## src/rtl/vga_pkg.sv

```systemverilog
// Shared types and 1080p timing constants for the scan-out fetch scheduler.
package vga_pkg;

  typedef enum logic [2:0] {
    IDLE = 3'd0,
    VCMD = 3'd1,
    VDAT = 3'd2,
    HCMD = 3'd3,
    HDAT = 3'd4
  } state_e;

  localparam int H_VISIBLE_1080P  = 1920;
  localparam int V_VISIBLE_1080P  = 1080;
  localparam int V_TOTAL_1080P    = 1125;
  localparam int LINE_WORDS_1080P = 480;
  localparam int BURST_1080P      = 16;

endpackage

```

## src/rtl/vga_fetch_arbiter.sv

```systemverilog
// Scan-out memory scheduler: prefetches the next visible line into a ping-pong
// line buffer in bursts and lets the host use the command port only in the gaps.
module vga_fetch_arbiter
  import vga_pkg::*;
#(
  parameter int HW         = 12,
  parameter int H_VISIBLE  = H_VISIBLE_1080P,
  parameter int V_VISIBLE  = V_VISIBLE_1080P,
  parameter int V_TOTAL    = V_TOTAL_1080P,
  parameter int AW         = 24,
  parameter int DW         = 32,
  parameter int LINE_WORDS = LINE_WORDS_1080P,
  parameter int BURST      = BURST_1080P
) (
  input  logic          clk,
  input  logic          rst_n,
  input  logic [HW-1:0] hdata,
  input  logic [HW-1:0] vdata,
  output logic          cmd_valid,
  input  logic          cmd_ready,
  output logic          cmd_we,
  output logic [AW-1:0] cmd_addr,
  output logic [4:0]    cmd_len,
  output logic [DW-1:0] cmd_wdata,
  input  logic          rvalid,
  input  logic [DW-1:0] rdata,
  input  logic          host_req,
  input  logic          host_we,
  input  logic [AW-1:0] host_addr,
  input  logic [DW-1:0] host_wdata,
  output logic          host_ack,
  output logic [DW-1:0] host_rdata,
  output logic          lb_we,
  output logic          lb_bank,
  output logic [8:0]    lb_addr,
  output logic [DW-1:0] lb_wdata,
  output logic          overrun
);

  localparam int NBURST = LINE_WORDS / BURST;
  localparam int BIW    = (NBURST > 1) ? $clog2(NBURST) : 1;
  localparam int BTW    = (BURST > 1) ? $clog2(BURST) : 1;

  state_e         state_q, state_d;
  logic           pend_q, pend_d;
  logic           overrun_q, overrun_d;
  logic           host_ack_q, host_ack_d;
  logic [BIW-1:0] burst_q, burst_d;
  logic [BTW-1:0] beat_q, beat_d;
  logic [AW-1:0]  base_q, base_d;
  logic           bank_q, bank_d;
  logic [DW-1:0]  host_rdata_q, host_rdata_d;

  logic [HW-1:0]  next_line;
  logic           trig;
  logic           pend_clr;

  // Detect the start of horizontal blanking ahead of a visible line.
  always_comb begin
    next_line = (vdata == HW'(V_TOTAL - 1)) ? '0 : vdata + HW'(1);
    trig      = (hdata == HW'(H_VISIBLE)) && (next_line < HW'(V_VISIBLE));
  end

  // Next-state, command port and line buffer strobes.
  always_comb begin
    state_d      = state_q;
    burst_d      = burst_q;
    beat_d       = beat_q;
    host_ack_d   = 1'b0;
    host_rdata_d = host_rdata_q;
    pend_clr     = 1'b0;
    cmd_valid    = 1'b0;
    cmd_we       = 1'b0;
    cmd_addr     = base_q + AW'(int'(burst_q) * BURST);
    cmd_len      = 5'(BURST);
    cmd_wdata    = host_wdata;
    lb_we        = 1'b0;
    lb_addr      = 9'(int'(burst_q) * BURST + int'(beat_q));
    lb_wdata     = rdata;
    unique case (state_q)
      IDLE: begin
        // A pending line always wins; the ack guard stops a held request
        // from being reissued in the cycle its acknowledge is visible.
        if (pend_q)                       state_d = VCMD;
        else if (host_req && !host_ack_q) state_d = HCMD;
      end
      VCMD: begin
        cmd_valid = 1'b1;
        if (cmd_ready) begin
          beat_d  = '0;
          state_d = VDAT;
        end
      end
      VDAT: begin
        if (rvalid) begin
          lb_we  = 1'b1;
          beat_d = beat_q + BTW'(1);
          if (int'(beat_q) == BURST - 1) begin
            beat_d = '0;
            if (int'(burst_q) == NBURST - 1) begin
              burst_d  = '0;
              pend_clr = 1'b1;
              state_d  = IDLE;
            end else begin
              burst_d = burst_q + BIW'(1);
              state_d = VCMD;
            end
          end
        end
      end
      HCMD: begin
        cmd_valid = 1'b1;
        cmd_we    = host_we;
        cmd_addr  = host_addr;
        cmd_len   = 5'd1;
        if (cmd_ready) begin
          if (host_we) begin
            host_ack_d = 1'b1;
            state_d    = IDLE;
          end else begin
            state_d = HDAT;
          end
        end
      end
      HDAT: begin
        if (rvalid) begin
          host_rdata_d = rdata;
          host_ack_d   = 1'b1;
          state_d      = IDLE;
        end
      end
      default: state_d = IDLE;
    endcase
  end

  // Line request bookkeeping: latch a new line or flag a dropped trigger.
  always_comb begin
    pend_d    = pend_q & ~pend_clr;
    overrun_d = overrun_q;
    base_d    = base_q;
    bank_d    = bank_q;
    if (trig) begin
      if (pend_q) begin
        overrun_d = 1'b1;
      end else begin
        pend_d = 1'b1;
        base_d = AW'(next_line * LINE_WORDS);
        bank_d = next_line[0];
      end
    end
  end

  // Control state with synchronous active-low reset.
  always_ff @(posedge clk) begin
    if (!rst_n) begin
      state_q    <= IDLE;
      pend_q     <= 1'b0;
      overrun_q  <= 1'b0;
      host_ack_q <= 1'b0;
      burst_q    <= '0;
      beat_q     <= '0;
    end else begin
      state_q    <= state_d;
      pend_q     <= pend_d;
      overrun_q  <= overrun_d;
      host_ack_q <= host_ack_d;
      burst_q    <= (trig && !pend_q) ? '0 : burst_d;
      beat_q     <= beat_d;
    end
  end

  // Datapath registers; only meaningful once qualified by control state.
  always_ff @(posedge clk) begin
    base_q       <= base_d;
    bank_q       <= bank_d;
    host_rdata_q <= host_rdata_d;
  end

  assign host_ack   = host_ack_q;
  assign host_rdata = host_rdata_q;
  assign lb_bank    = bank_q;
  assign overrun    = overrun_q;

endmodule

```

## config.mk

```make
export PLATFORM = asap7
export DESIGN_NAME = vga_fetch_arbiter
export DESIGN_NICKNAME = d
export VERILOG_FILES = /design/src/rtl/vga_pkg.sv /design/src/rtl/vga_fetch_arbiter.sv
export SDC_FILE = /design/constraint.sdc
export NUM_CORES = 1
export LEC_CHECK = 0
export BUFFER_PORTS_ARGS = -buffer_cell BUFx2_ASAP7_75t_R
export CAP_MARGIN = 25
export CORE_ASPECT_RATIO = 1.25
export CORE_MARGIN = 0.75
export CORE_UTILIZATION = 30
export CORNER = BC
export DETAILED_ROUTE_END_ITERATION = 8
export GPL_ROUTABILITY_DRIVEN = 0
export GPL_TIMING_DRIVEN = 0
export PLACE_DENSITY = 0.57
export SLEW_MARGIN = 0
export SYNTH_ARGS = -nofsm -noshare
export SYNTH_HDL_FRONTEND = slang
export SYNTH_SLANG_ARGS = --single-unit
```

## constraint.sdc

```tcl
# times in ps, capacitances in fF
create_clock -name clk -period 1140 [get_ports clk]
set_input_delay 114 -clock clk [delete_from_list [all_inputs] [get_ports clk]]
set_output_delay 114 -clock clk [all_outputs]
set_load 2 [all_outputs]
```

### After elaboration in Yosys (flattened, before gate mapping)

Cells that the tools add are included.

* register bits after elaboration: 64
* bits in latches: 0
* memory bits (writable): 0
* memory bits (read-only): 0
* bits of input ports: 118
* output and inout port bits: 140
* word-level logic and storage cells: 80
* memories: 0

* add/sub/neg operators: 5
* $mul: 1
* div/mod/pow operators: 0
* magnitude comparators: 1
* eq/ne operators: 14
* shift-type cells: 0
* multiplexer cells: 31
* bitwise logic cells: 4
* reduce and logical (&&, ||, !) cells: 15

Operators by type and width (number)
* equality test 12 x 11 -> 1 bit, second input constant: 2
* two-way mux 24 bit: 1
* two-way mux 3 bit: 8
* adder 21 x 9 -> 22 bit: 1
* multiplier 12 x 4 -> 16 bit, second input constant: 1
* one-hot mux 3 bit (5 select lines): 1
* two-way mux 1 bit: 13
* adder 12 x 1 -> 12 bit, second input constant: 1
* less-than comparator 12 x 11 -> 1 bit, second input constant: 1
* two-way mux 12 bit: 1
* two-way mux 4 bit: 3
* two-way mux 5 bit: 2
* != test 2 bit, second input constant: 5
* adder 9 x 4 -> 9 bit: 1
* one-hot mux 4 bit (2 select lines): 1
* equality test 3 x 2 -> 1 bit, second input constant: 2
* AND reduction 2 bit: 3
* AND reduction 3 bit: 2
* AND reduction 6 bit: 1
* adder 5 x 1 -> 5 bit, second input constant: 1
* equality test 5 x 3 -> 1 bit, second input constant: 1
* adder 4 x 1 -> 4 bit, second input constant: 1
* equality test 4 x 1 -> 1 bit, second input constant: 1
* OR reduction 2 bit: 2
* 10 further kinds: 15

### Longest topological paths before layout

Gate-level depths: netlist of run 1.

* depth in word-level cells: 9
* depth in mapped cells: 19
* gate-level depth less buffers: 18

### Worst setup path after synthesis of run 1

Ideal clock, no wire load.

* path kind: input port to flip-flop
* start point: input port vdata[2]
* end point: register base_q[19]
* library setup time: 10.1 ps
* arrival time: 558.3 ps
* data required time: 1129.9 ps
* path slack: 571.6 ps
* cell stages on the path: 17
* path buffers: 1
* path through: BUFx6f INVx1 OR4x1 OR5x1 NAND2x1 INVx1 FAx1 INVx1 FAx1 NOR2x1 AO21x1 AO221x1 AO222x2 AND2x2 AO221x1 OR4x1 OA211x2

* longest elaborated chain between the ends: 5

RTL lines
* start, declared: line vga_fetch_arbiter.sv:18 `input logic [HW-1:0] vdata,`
* adder 12 x 1 -> 12 bit / equality test 12 x 11 -> 1 bit (equally long branches): line vga_fetch_arbiter.sv:60 `next_line = (vdata == HW'(V_TOTAL - 1)) ? '0 : vdata + HW'(1);`
* two-way mux 12 bit *: line vga_fetch_arbiter.sv:60
* branches (longest 3 deep; another with multiplier 12 x 4 -> 16 bit)
* end signal, assigned: line vga_fetch_arbiter.sv:174 `base_q <= base_d;`
* end, declared: line vga_fetch_arbiter.sv:50 `logic [AW-1:0] base_q, base_d;`

Mark *: on every way between the ends.
A chain may end at the register's enable or synchronous reset.

### Final worst setup path of run 1

* start point: input port vdata[3]
* end point: register base_q[19]

The elaborated chain is that of the path after synthesis.

==> results by group, run 1 <==
Yosys
  • Yosys cell types: 38
  • Yosys warnings: 1
  • Mapped cell area: 69.43 um^2
  • Most common flop cell mapped by yosys: DFFHQNx1
  • #FFs+latches synth: 63
  • Syn avg cell area: 0.1127 um^2
  • Post-synth ARST share: 0
  • Cells after Synth: 616
  • Post-synthesis sequential area ratio: 0.2646

Route
  • Initial drt markers: 91
  • Vias/cell: 5.906
  • Wire length per cell: 1.741 um
  • DRT Pass-1 Iters: 3
  • DRC violations left: 0
  • Routed via count: 5,758
  • Routed Antenna Nets: 0
  • Routed wire length: 1697 um

Global route
  • Grt ovf: 0
  • Vias in the first global route: 5,513
  • Total track usage: 0.07238
  • Largest net degree at the start of global routing: 11
  • M3 global-route usage: 0.1402
  • Global routing M2 resource utilization: 0.1629
  • First-pass GRT wire length: 2629 um
  • Busiest layer in global routing: M2
  • M4 usage: 0.02697

Setup path
  • Reg2reg path depth: 8
  • CP required: 1182 ps
  • CP cell instances: BUFx2, BUFx2, OR4x1, OR5x1, NAND2x1, INVx1, FAx1, INVx1, FAx1, NOR2x1, AO21x1, AO221x1, AO222x2, AND2x2, AO221x1, OR4x1, OA211x2
  • CP delay by family, top: simple AND/OR/NAND/NOR gates
  • Worst setup SP type: primary input
  • Largest stage delay, worst path: 60 ps
  • CP Max Fanout: 10
  • Reg2reg setup slack: 891 ps
  • Slowest cell on crit path: FAx1
  • WP buf/inv: 4
  • RR Startpoint: state_q[1]
  • WP data arrival: 601 ps
  • R2r endpoint: burst_q[3]
  • Setup CP Type: in2reg
  • Critical Path End Type: register

STA
  • Setup TNS: 0 ps
  • Final worst setup slack: 581.5 ps
  • Max Freq: 1790 MHz
  • RSZ-0062 raised after global routing: false
  • Setup Viol. Count Final: 0
  • Fin Clk Skew: 3.017 ps
  • Relative slew slack: 0.6261
  • Worst-Margin Slew: 119.6 ps
  • Final Hold Fails: 0
  • Final Cycle Share: 0.4899
  • Min cycle time layout: 558.5 ps
  • Slew Viols, Final: 0
  • Final hold slack: 35.62 ps

Placement
  • Inst Count DP: 961
  • Placed Area: 89.10 um^2
  • Placement Setup Slack: 527.0 ps
  • DP HPWL: 1465 um
  • Port Buffer Count: 219

Outcome
  • Outcome: complete, no violations

Die
  • Initial core utilization: 0.3060
  • Core Area: 226.9 um^2
  • DIE WIDTH: 15.11 um
  • Die height: 18.51 um
  • Io pins: 258
  • Die area: 279.6 um^2
  • Row count: 62

Hold path
  • Worst hold stages: 1
  • HP Class: reg2reg
  • Hold path endpoint: base_q[6]
  • Worst hold start: base_q[6]

Finish
  • Non-Filler Instances: 975
  • Ratio of cells with drive above 1 in the final layout: 0.5159
  • Post-layout util: 0.4017
  • Final Instance Area: 91.15 um^2
  • Area Overhead vs Synth: 31.29%
  • Inserted Diodes: 0
  • Layout net count: 984

Power and ir drop
  • P_leak: 61.56 nW
  • PwrDens: 4585 nW/um^2
  • Pwr Total: 417.9 uW
  • Peak VDD IR: 1.035 mV

CTS
  • Clk slew on worst S/H paths: 16 ps
  • Max H-tree Level: 3
  • TritonCTS Sinks: 63
  • Setup bufs post-CTS: 0
  • CTS Buf Count: 9
  • Clock Path Buffers: 2
  • Clock Tree Root: BUFx4
  • TritonCTS clock tree: built
  • Worst skew pair latency: 46 ps
  • Post-cts repair resize count: 0
  • Hold-fix buffers at CTS: 0

Run
  • Maxcap violations: 0
[cell families after synthesis]
kind of cell               count (synthesis)  share of synthesized area
xor gates and xnor gates                  37                    0.08547
adders and majority gates                 24                    0.06426
and+or+nand+nor                          191                     0.2518
other                                      1                  0.0006300
DFF                                       63                     0.2646
buffers and inverters                    176                     0.1525
AOI/OAI and AO/OA                        124                     0.1808
[cell type report]
class	count	area, um^2
plain buffers	90	6.809
clock buffers	13	1.983
clock inverters	1	0.07290
fillers	1220	135.7
inverters	86	3.776
multi-input cells	376	40.43
flip-flops and latches	63	18.37
well taps	124	3.616
tie cells	3	0.1312
repair buffers	219	15.97
[worst reg2reg max path, stage by stage (launching register included)]
cell and delay, ps:
DFFHQNx1 52, INVx1 24, AND3x1 33, AND2x2 26, AND3x1 30, NAND2x1 14
OR2x2 21, XNOR2x2 20, AND4x1 22
[how the worst max path moves through the flow]
stage          startpoint         end  slack (ps)  depth (start not counted)
3_3_place_gp     vdata[3]  base_q[19]         528                         17
3_5_place_dp     vdata[3]  base_q[19]         527                         17
2_1_floorplan    vdata[2]  base_q[19]         572                         17
6_report         vdata[3]  base_q[19]         581                         17
5_1_grt          vdata[3]  base_q[19]         570                         17
4_1_cts          vdata[3]  base_q[19]         580                         17
[synth_stat cells, drive strengths merged, types with 4 or more instances]
| master | instances | area share |
|---|---|---|
| AND2 | 27 | 0.035 |
| AND3 | 31 | 0.039 |
| AND4 | 8 | 0.012 |
| AND5 | 4 | 0.0092 |
| AO21 | 74 | 0.093 |
| AO22 | 5 | 0.0094 |
| AO221 | 4 | 0.0084 |
| AOI21 | 5 | 0.0084 |
| BUF | 90 | 0.098 |
| DFFHQN | 63 | 0.26 |
| FA | 18 | 0.053 |
| INV | 86 | 0.054 |
| MAJ | 6 | 0.011 |
| NAND2 | 27 | 0.034 |
| NOR2 | 56 | 0.071 |
| OA21 | 17 | 0.025 |
| OA211 | 8 | 0.013 |
| OAI21 | 4 | 0.0067 |
| OR2 | 13 | 0.016 |
| OR3 | 12 | 0.015 |
| OR4 | 9 | 0.013 |
| XNOR2 | 29 | 0.067 |
| XOR2 | 8 | 0.018 |
[power by group]
group	switching, mW	leakage [nW]	internal [mW]	total, mW
sequential	0.0139	8.99	0.116	0.130
combinational	0.0958	50.8	0.116	0.211
clock	0.0306	1.78	0.0457	0.0763
total	0.140	61.6	0.278	0.418
[layer usage]
metal | vias up | share of wire | wire length, um
M7 | - | 0 | 0
M6 | 0 | 0 | 0
M5 | 0 | 0.043 | 73
M4 | 109 | 0.11 | 191
M3 | 373 | 0.45 | 762
M2 | 2918 | 0.39 | 670
M1 | 2358 | - | -
[state kept, by name, indices dropped and copies added (netlist names)]
name	flops
base_q	16
beat_q	4
burst_q	5
host_ack	1
host_rdata	32
overrun	1
pend_q	1
state_q	3
[placed cells by master, fill, tap and decap left out, types with 4 or more instances in the layout]
| cell type | instances |
|---|---|
| INVx1 | 85 |
| XOR2x2 | 8 |
| AO221x1 | 4 |
| BUFx4 | 9 |
| BUFx2 | 305 |
| AND2x2 | 26 |
| FAx1 | 18 |
| OR3x1 | 12 |
| DFFHQNx1 | 63 |
| OAI21x1 | 4 |
| XNOR2x2 | 29 |
| MAJx2 | 6 |
| AND4x1 | 8 |
| NAND2x1 | 27 |
| OA211x2 | 8 |
| AND3x1 | 30 |
| AO22x1 | 5 |
| OR2x2 | 13 |
| AO21x1 | 73 |
| OR4x1 | 9 |
| NOR2x1 | 56 |
| OA21x2 | 17 |
| AOI21x1 | 5 |
No activity file was read; power rests on OpenSTA's default activity.
==> run 2, diff against run 1 <==
--- a/config.mk
+++ b/config.mk
@@ -5,6 +5,7 @@
 export SDC_FILE = /design/constraint.sdc
 export NUM_CORES = 1
 export LEC_CHECK = 0
+export ABC_AREA = 1
 export BUFFER_PORTS_ARGS = -buffer_cell BUFx2_ASAP7_75t_R
 export CAP_MARGIN = 25
 export CORE_ASPECT_RATIO = 1.25
@@ -14,7 +15,7 @@
 export DETAILED_ROUTE_END_ITERATION = 8
 export GPL_ROUTABILITY_DRIVEN = 0
 export GPL_TIMING_DRIVEN = 0
-export PLACE_DENSITY = 0.57
+export PLACE_DENSITY = 0.56
 export SLEW_MARGIN = 0
 export SYNTH_ARGS = -nofsm -noshare
 export SYNTH_HDL_FRONTEND = slang
==> constraint.sdc (replaced) <==
# times in ps, capacitances in fF
create_clock -name clk -period 574 [get_ports clk]
set_input_delay 57.4 -clock clk [delete_from_list [all_inputs] [get_ports clk]]
set_output_delay 57.4 -clock clk [all_outputs]
set_load 2 [all_outputs]
==> results by group, run 2 <==
Power and ir drop
  • Comb power frac: 0.539 (was 0.506)
  • Pwr Total: 958.2 uW (was 417.9 uW)
  • Switch Pwr: 352.3 uW (was 140.2 uW)
  • Sequential power share: 0.291 (was 0.311)
  • P_leak: 62.86 nW (was 61.56 nW)
  • Peak VDD IR: 1.930 mV (was 1.035 mV)
  • PwrDens: 9836 nW/um^2 (was 4585 nW/um^2)
  • Clock Power Share: 0.170 (was 0.183)
  • Pint: 605.8 uW (was 277.6 uW)
  • Sw Ratio: 0.3677 (was 0.3356)

Finish
  • Inserted Diodes: 0 (unchanged)
  • Commonest cells after routing, fill and taps aside: BUFx2 (311), INVx1 (129), AO21x1 (67) (was BUFx2 (305), INVx1 (85), AO21x1 (73))
  • Layout net count: 1,062 (was 984)
  • Max reg flops: 32 (unchanged)
  • Non-Filler Instances: 1,060 (was 975)
  • Final Instance Area: 97.42 um^2 (was 91.15 um^2)
  • FILL cells: 1,370 (was 1,220)
  • Area Overhead vs Synth: 29.45% (was 31.29%)
  • Most common cell after layout, fill and taps aside: BUFx2 (unchanged)
  • Ratio of cells with drive above 1 in the final layout: 0.4419 (was 0.5159)

CTS
  • Clk slew on worst S/H paths: 17 ps (was 16 ps)
  • CTS Buf Count: 9 (unchanged)
  • Clock Path Buffers: 2 (unchanged)
  • Worst skew pair latency: 47 ps (was 46 ps)
  • Max H-tree Level: 3 (unchanged)
  • Setup bufs post-CTS: 0 (unchanged)
  • TritonCTS Sinks: 63 (unchanged)
  • Clock Tree Root: BUFx4 (unchanged)
  • Hold-fix buffers at CTS: 0 (unchanged)
  • TritonCTS clock tree: built (unchanged)
  • Post-cts repair resize count: 0 (unchanged)

Placement
  • DP HPWL: 1524 um (was 1465 um)
  • Port Buffer Count: 220 (was 219)
  • Placed Area: 95.18 um^2 (was 89.10 um^2)
  • Inst Count DP: 1,045 (was 961)

Yosys
  • #FFs+latches synth: 63 (unchanged)
  • Post-synthesis sequential area ratio: 0.2441 (was 0.2646)
  • Post-synth top area share: 0.2441 (was 0.2646)
  • Post-synth ARST share: 0 (unchanged)
  • Area contributors post-synth: DFFHQNx1 (24%), BUFx2 (8.7%), AO21x1 (7.8%) (was DFFHQNx1 (26%), AO21x1 (9.2%), BUFx2 (8.9%))
  • Syn avg cell area: 0.1086 um^2 (was 0.1127 um^2)
  • Mapped cell area: 75.26 um^2 (was 69.43 um^2)
  • Cells after Synth: 693 (was 616)
  • Most frequent cell after synthesis: INVx1
  • Yosys cell types: 31 (was 38)
  • Most common flop cell mapped by yosys: DFFHQNx1 (unchanged)
  • Yosys warnings: 1 (unchanged)
  • Synth area leader: DFFHQNx1 (unchanged)
  • Most common library cells after synthesis: INVx1 (129), BUFx2 (90), AO21x1 (67) (was BUFx2 (85), INVx1 (85), AO21x1 (73))

Route
  • Initial drt markers: 120 (was 91)
  • Routed wire length: 1738 um (was 1697 um)
  • Routed Antenna Nets: 0 (unchanged)
  • Wire length per cell: 1.640 um (was 1.741 um)
  • Vias/cell: 5.803 (was 5.906)
  • DRT Pass-1 Iters: 4 (was 3)
  • Routed via count: 6,151 (was 5,758)
  • DRC violations left: 0 (unchanged)

STA
  • Setup TNS: 0 ps (unchanged)
  • Final Cycle Share: 0.7740
  • Worst-Margin Slew: 75.67 ps (was 119.6 ps)
  • Final Hold Fails: 0 (unchanged)
  • Fin Clk Skew: 3.133 ps (was 3.017 ps)
  • Relative slew slack: 0.7635 (was 0.6261)
  • Max Freq: 2251 MHz
  • Min cycle time layout: 444.3 ps
  • Slew Viols, Final: 0 (unchanged)
  • Setup Viol. Count Final: 0 (unchanged)
  • Final hold slack: 16.67 ps (was 35.62 ps)
  • RSZ-0062 raised after global routing: false (unchanged)

Setup path
  • Worst setup SP type: register (was primary input)
  • WP buf/inv: 5 (was 4)
  • CP Max Fanout: 7 (was 10)
  • Reg2reg path depth: 8 (unchanged)
  • Largest stage delay, worst path: 36 ps (was 60 ps)
  • Setup CP Type: reg2out (was in2reg)
  • CP required: 517 ps (was 1182 ps)
  • WP data arrival: 387 ps (was 601 ps)
  • Critical Path End Type: primary output (was register)
  • CP delay by family, top: simple AND/OR/NAND/NOR gates (unchanged)
  • CP cell instances: BUFx2, NOR2x1, FAx1, INVx1, FAx1, INVx1, FAx1, INVx1, AND3x1, AND3x1, NAND2x1, NOR2x1, AND2x2, NAND2x1, XOR2x2, AO21x1, BUFx2 (was BUFx2, BUFx2, OR4x1, OR5x1, NAND2x1, INVx1, FAx1, INVx1, FAx1, NOR2x1, AO21x1, AO221x1, AO222x2, AND2x2, AO221x1, OR4x1, OA211x2)
  • Slowest cell on crit path: DFFHQNx1 (was FAx1)
  • Crit. path cell count: 17 (unchanged)

Die
  • Die height: 19.21 um (was 18.51 um)
  • Initial core utilization: 0.3031 (was 0.3060)
  • Row count: 65 (was 62)
  • Die area: 300.9 um^2 (was 279.6 um^2)
  • DIE WIDTH: 15.67 um (was 15.11 um)
  • Io pins: 258 (unchanged)
  • Core Area: 248.3 um^2 (was 226.9 um^2)

Outcome
  • Outcome: complete, no violations (unchanged)

Global route
  • Grt ovf: 0 (unchanged)
  • Vias in the first global route: 5,919 (was 5,513)
  • First-pass GRT wire length: 2724 um (was 2629 um)
  • Largest net degree at the start of global routing: 11 (unchanged)
  • Total track usage: 0.06954 (was 0.07238)

Hold path
  • Worst hold stages: 2 (was 1)
  • HP Class: in2reg (was reg2reg)

Run
  • Maxcap violations: 0 (unchanged)
[run 2: changes by cell type in the layout (fill, tap and decap cells not counted), sizes merged, moves of 7 or more]
cell / before / now
OAI21: 4 / 43
AND2: 27 / 17
NAND3: 1 / 10
AO21: 74 / 67
INV: 87 / 130
AND3: 31 / 63
NAND2: 27 / 51
OR2: 13 / 3
XOR2: 8 / 25
XNOR2: 29 / 8
OR3: 12 / 4
NOR2: 56 / 45
[run 2: logic make-up after synthesis]
logic type,synth area share
buffers and inverters,0.1687
AND/OR/NAND/NOR,0.2656
AO/OA/AOI/OAI,0.1966
flip-flops,0.2441
XOR/XNOR,0.07032
adder cells (fa/ha/maj),0.05405
other,0.0005812
[run 2: power by group through the flow]
stage                     Clock (mW)  Sequential, mW  Combinational, mW
final                          0.163           0.279              0.516
after global routing           0.171           0.281              0.543
after CTS                      0.166           0.279              0.522
after detailed placement           0           0.285              0.520
after global placement             0           0.285              0.520
after floorplan                    0           0.284              0.394
[run 2: cell type report]
class                           count  area [um^2]  share of cell area
Timing Repair Buffer              220        16.04              0.1646
Inverter                          130        5.730             0.05881
Tap cell                          130        3.791             0.03891
Sequential cell                    63        18.37              0.1886
Tie cell                            3       0.1312            0.001347
Clock buffer                       15        2.245             0.02305
Buffer                             92        6.969             0.07154
Multi-Input combinational cell    407        44.15              0.4532
[run 2: metal layers]
layer | vias to the layer above | routed length (um) | global-route usage
M3 | 344 | 823 | 0.1438
M6 | 0 | 0 | 0
M2 | 3127 | 658 | 0.1462
M7 | - | 0 | 0
M5 | 0 | 100 | 0.02722
M4 | 125 | 156 | 0.02050
M1 | 2555 | - | -
[run 2: final timing paths]
kind,start,to,slack (ps)
worst max-delay path,burst_q[1],cmd_addr[18],130
worst min-delay path,vdata[2],base_q[7],17
worst max register to register,state_q[1],state_q[2],346
worst min register to register,overrun,overrun,37
[run 2: through the flow]
stage                       util  setup slack [ps]
after floorplan                -             142.3
after global placement    0.3833             108.7
after detailed placement  0.3833             105.4
after CTS                 0.3924             125.8
after global routing      0.3924             110.0
final                     0.3924             129.7
==> run 3, diff against run 2 <==
==> constraint.sdc (replaced) <==
# times in ps, capacitances in fF
create_clock -name clk -period 438 [get_ports clk]
set_input_delay 43.8 -clock clk [delete_from_list [all_inputs] [get_ports clk]]
set_output_delay 43.8 -clock clk [all_outputs]
set_load 2 [all_outputs]
==> results by group, run 3 (synthesized netlist as in run 2, its figures left out) <==
Setup path
  • WP data arrival: 374 ps (was 387 ps)
  • Reg2reg path depth: 8 (unchanged)
  • CP Max Fanout: 7 (unchanged)
  • Setup CP Type: reg2out (unchanged)
  • Critical Path End Type: primary output (unchanged)
  • CP required: 394 ps (was 517 ps)
  • Worst setup SP type: register (unchanged)

Route
  • Vias/cell: 5.808 (was 5.803)
  • Wire length per cell: 1.648 um (was 1.640 um)
  • Routed via count: 6,168 (was 6,151)
  • Routed Antenna Nets: 0 (unchanged)
  • Initial drt markers: 119 (was 120)
  • DRC violations left: 0 (unchanged)
  • DRT Pass-1 Iters: 4 (unchanged)
  • Routed wire length: 1750 um (was 1738 um)

Power and ir drop
  • PwrDens: 12,860 nW/um^2 (was 9836 nW/um^2)
  • Peak VDD IR: 2.524 mV (was 1.930 mV)
  • P_leak: 63.22 nW (was 62.86 nW)

STA
  • Fin Clk Skew: 3.102 ps (was 3.133 ps)
  • Slew Viols, Final: 0 (unchanged)
  • Final worst setup slack: 20.16 ps (was 129.7 ps)
  • Worst-Margin Slew: 75.67 ps (about the same)
  • Setup Viol. Count Final: 0 (unchanged)
  • RSZ-0062 raised after global routing: false (unchanged)
  • Max Freq: 2393 MHz
  • Min cycle time layout: 417.8 ps
  • Final Cycle Share: 0.9540
  • Final Hold Fails: 0 (unchanged)
  • Setup TNS: 0 ps (unchanged)
  • Relative slew slack: 0.7635 (about the same)
  • Final hold slack: 3.147 ps (was 16.67 ps)

Finish
  • Ratio of cells with drive above 1 in the final layout: 0.4464 (was 0.4419)
  • Most common cell after layout, fill and taps aside: BUFx2 (unchanged)
  • Inserted Diodes: 0 (unchanged)
  • Max reg flops: 32 (unchanged)
  • Final Instance Area: 97.70 um^2 (was 97.42 um^2)
  • Sequential standard cell area: 18.37 um^2 (unchanged)
  • Footprint of the multi-input gates: 44.22 um^2 (was 44.15 um^2)
  • Layout net count: 1,064 (was 1,062)
  • FILL cells: 1,370 (unchanged)
  • Area Overhead vs Synth: 29.81% (was 29.45%)
  • Commonest cells after routing, fill and taps aside: BUFx2 (310), INVx1 (128), AO21x1 (67) (was BUFx2 (311), INVx1 (129), AO21x1 (67))

Run
  • Maxcap violations: 0 (unchanged)

Placement
  • Port Buffer Count: 220 (unchanged)
  • Placed Area: 95.18 um^2 (unchanged)
  • DP HPWL: 1524 um (unchanged)
  • Placement Setup Slack: -17.04 ps (was 105.4 ps)

CTS
  • TritonCTS clock tree: built (unchanged)
  • Hold-fix buffers at CTS: 0 (unchanged)
  • CTS Buf Count: 9 (unchanged)
  • Max H-tree Level: 3 (unchanged)
  • Clk slew on worst S/H paths: 17 ps (about the same)
  • Clock Tree Root: BUFx4 (unchanged)
  • Worst skew pair latency: 47 ps (about the same)
  • TritonCTS Sinks: 63 (unchanged)
  • Clock Path Buffers: 2 (unchanged)

Global route
  • Vias in the first global route: 5,919 (unchanged)
  • Grt ovf: 0 (unchanged)
  • First-pass GRT wire length: 2724 um (unchanged)
  • Largest net degree at the start of global routing: 11 (unchanged)
  • Total track usage: 0.06954 (unchanged)

Die
  • DIE WIDTH: 15.67 um (unchanged)
  • Io pins: 258 (unchanged)
  • Row count: 65 (unchanged)
  • Core Area: 248.3 um^2 (unchanged)
  • Die area: 300.9 um^2 (unchanged)
  • Die height: 19.21 um (unchanged)
  • Initial core utilization: 0.3031 (unchanged)

Outcome
  • Outcome: complete, no violations (unchanged)

Hold path
  • HP Class: in2reg (unchanged)
  • Worst hold stages: 2 (unchanged)
[run 3: final timing paths]
path | from | endpoint | slack (ps)
max | burst_q[1] | cmd_addr[18] | 20
min | vdata[2] | base_q[7] | 3
max reg2reg | state_q[1] | state_q[2] | 209
min reg2reg | overrun | overrun | 37
[run 3: critical path, cell delays in order (launching register included)]
cell	delay, ps
DFFHQNx1	37
BUFx3	19
NOR2x2	14
FAx1	17
INVx1	12
FAx1	17
INVx1	13
FAx1	21
INVx1	12
AND3x2	20
AND3x1	17
NAND2x1	20
NOR2x1	18
AND2x2	22
NAND2x1	11
XOR2x2	26
AO21x1	13
BUFx2	15
[run 3: per-layer routing]
| metal | global-route usage | routed length, um | share of wire |
|---|---|---|---|
| M2 | 0.1462 | 661 | 0.38 |
| M3 | 0.1438 | 833 | 0.48 |
| M4 | 0.02050 | 154 | 0.088 |
| M5 | 0.02722 | 99 | 0.057 |
| M6 | 0 | 0 | 0 |
| M7 | 0 | 0 | 0 |
[run 3: report_power, final]
part / internal [mW] / switching [mW]
combinational: 0.320 / 0.357
clock: 0.133 / 0.0809
sequential: 0.340 / 0.0246
total: 0.794 / 0.462
[run 3: repair_timing]
action	CTS	global route
endpoints found under the setup margin	0	3
gates resized for setup	0	4
setup buffers	0	2
[run 3: through the flow]
step	cells	util	total power, mW
2_1_floorplan	695	-	0.8876
6_report	1062	0.3935	1.256
5_1_grt	1062	0.3935	1.303
3_5_place_dp	1045	0.3833	1.056
3_3_place_gp	1045	0.3833	1.055
4_1_cts	1060	0.3924	1.266
[run 3: area by class of cell]
| class | count | share of cell area |
|---|---|---|
| Multi-Input combinational cell | 407 | 0.4526 |
| Sequential cell | 63 | 0.1880 |
| Timing Repair Buffer | 222 | 0.1659 |
| Buffer | 92 | 0.07148 |
| Inverter | 130 | 0.05880 |
| Tap cell | 130 | 0.03880 |
| Clock buffer | 15 | 0.02298 |
| Tie cell | 3 | 0.001343 |
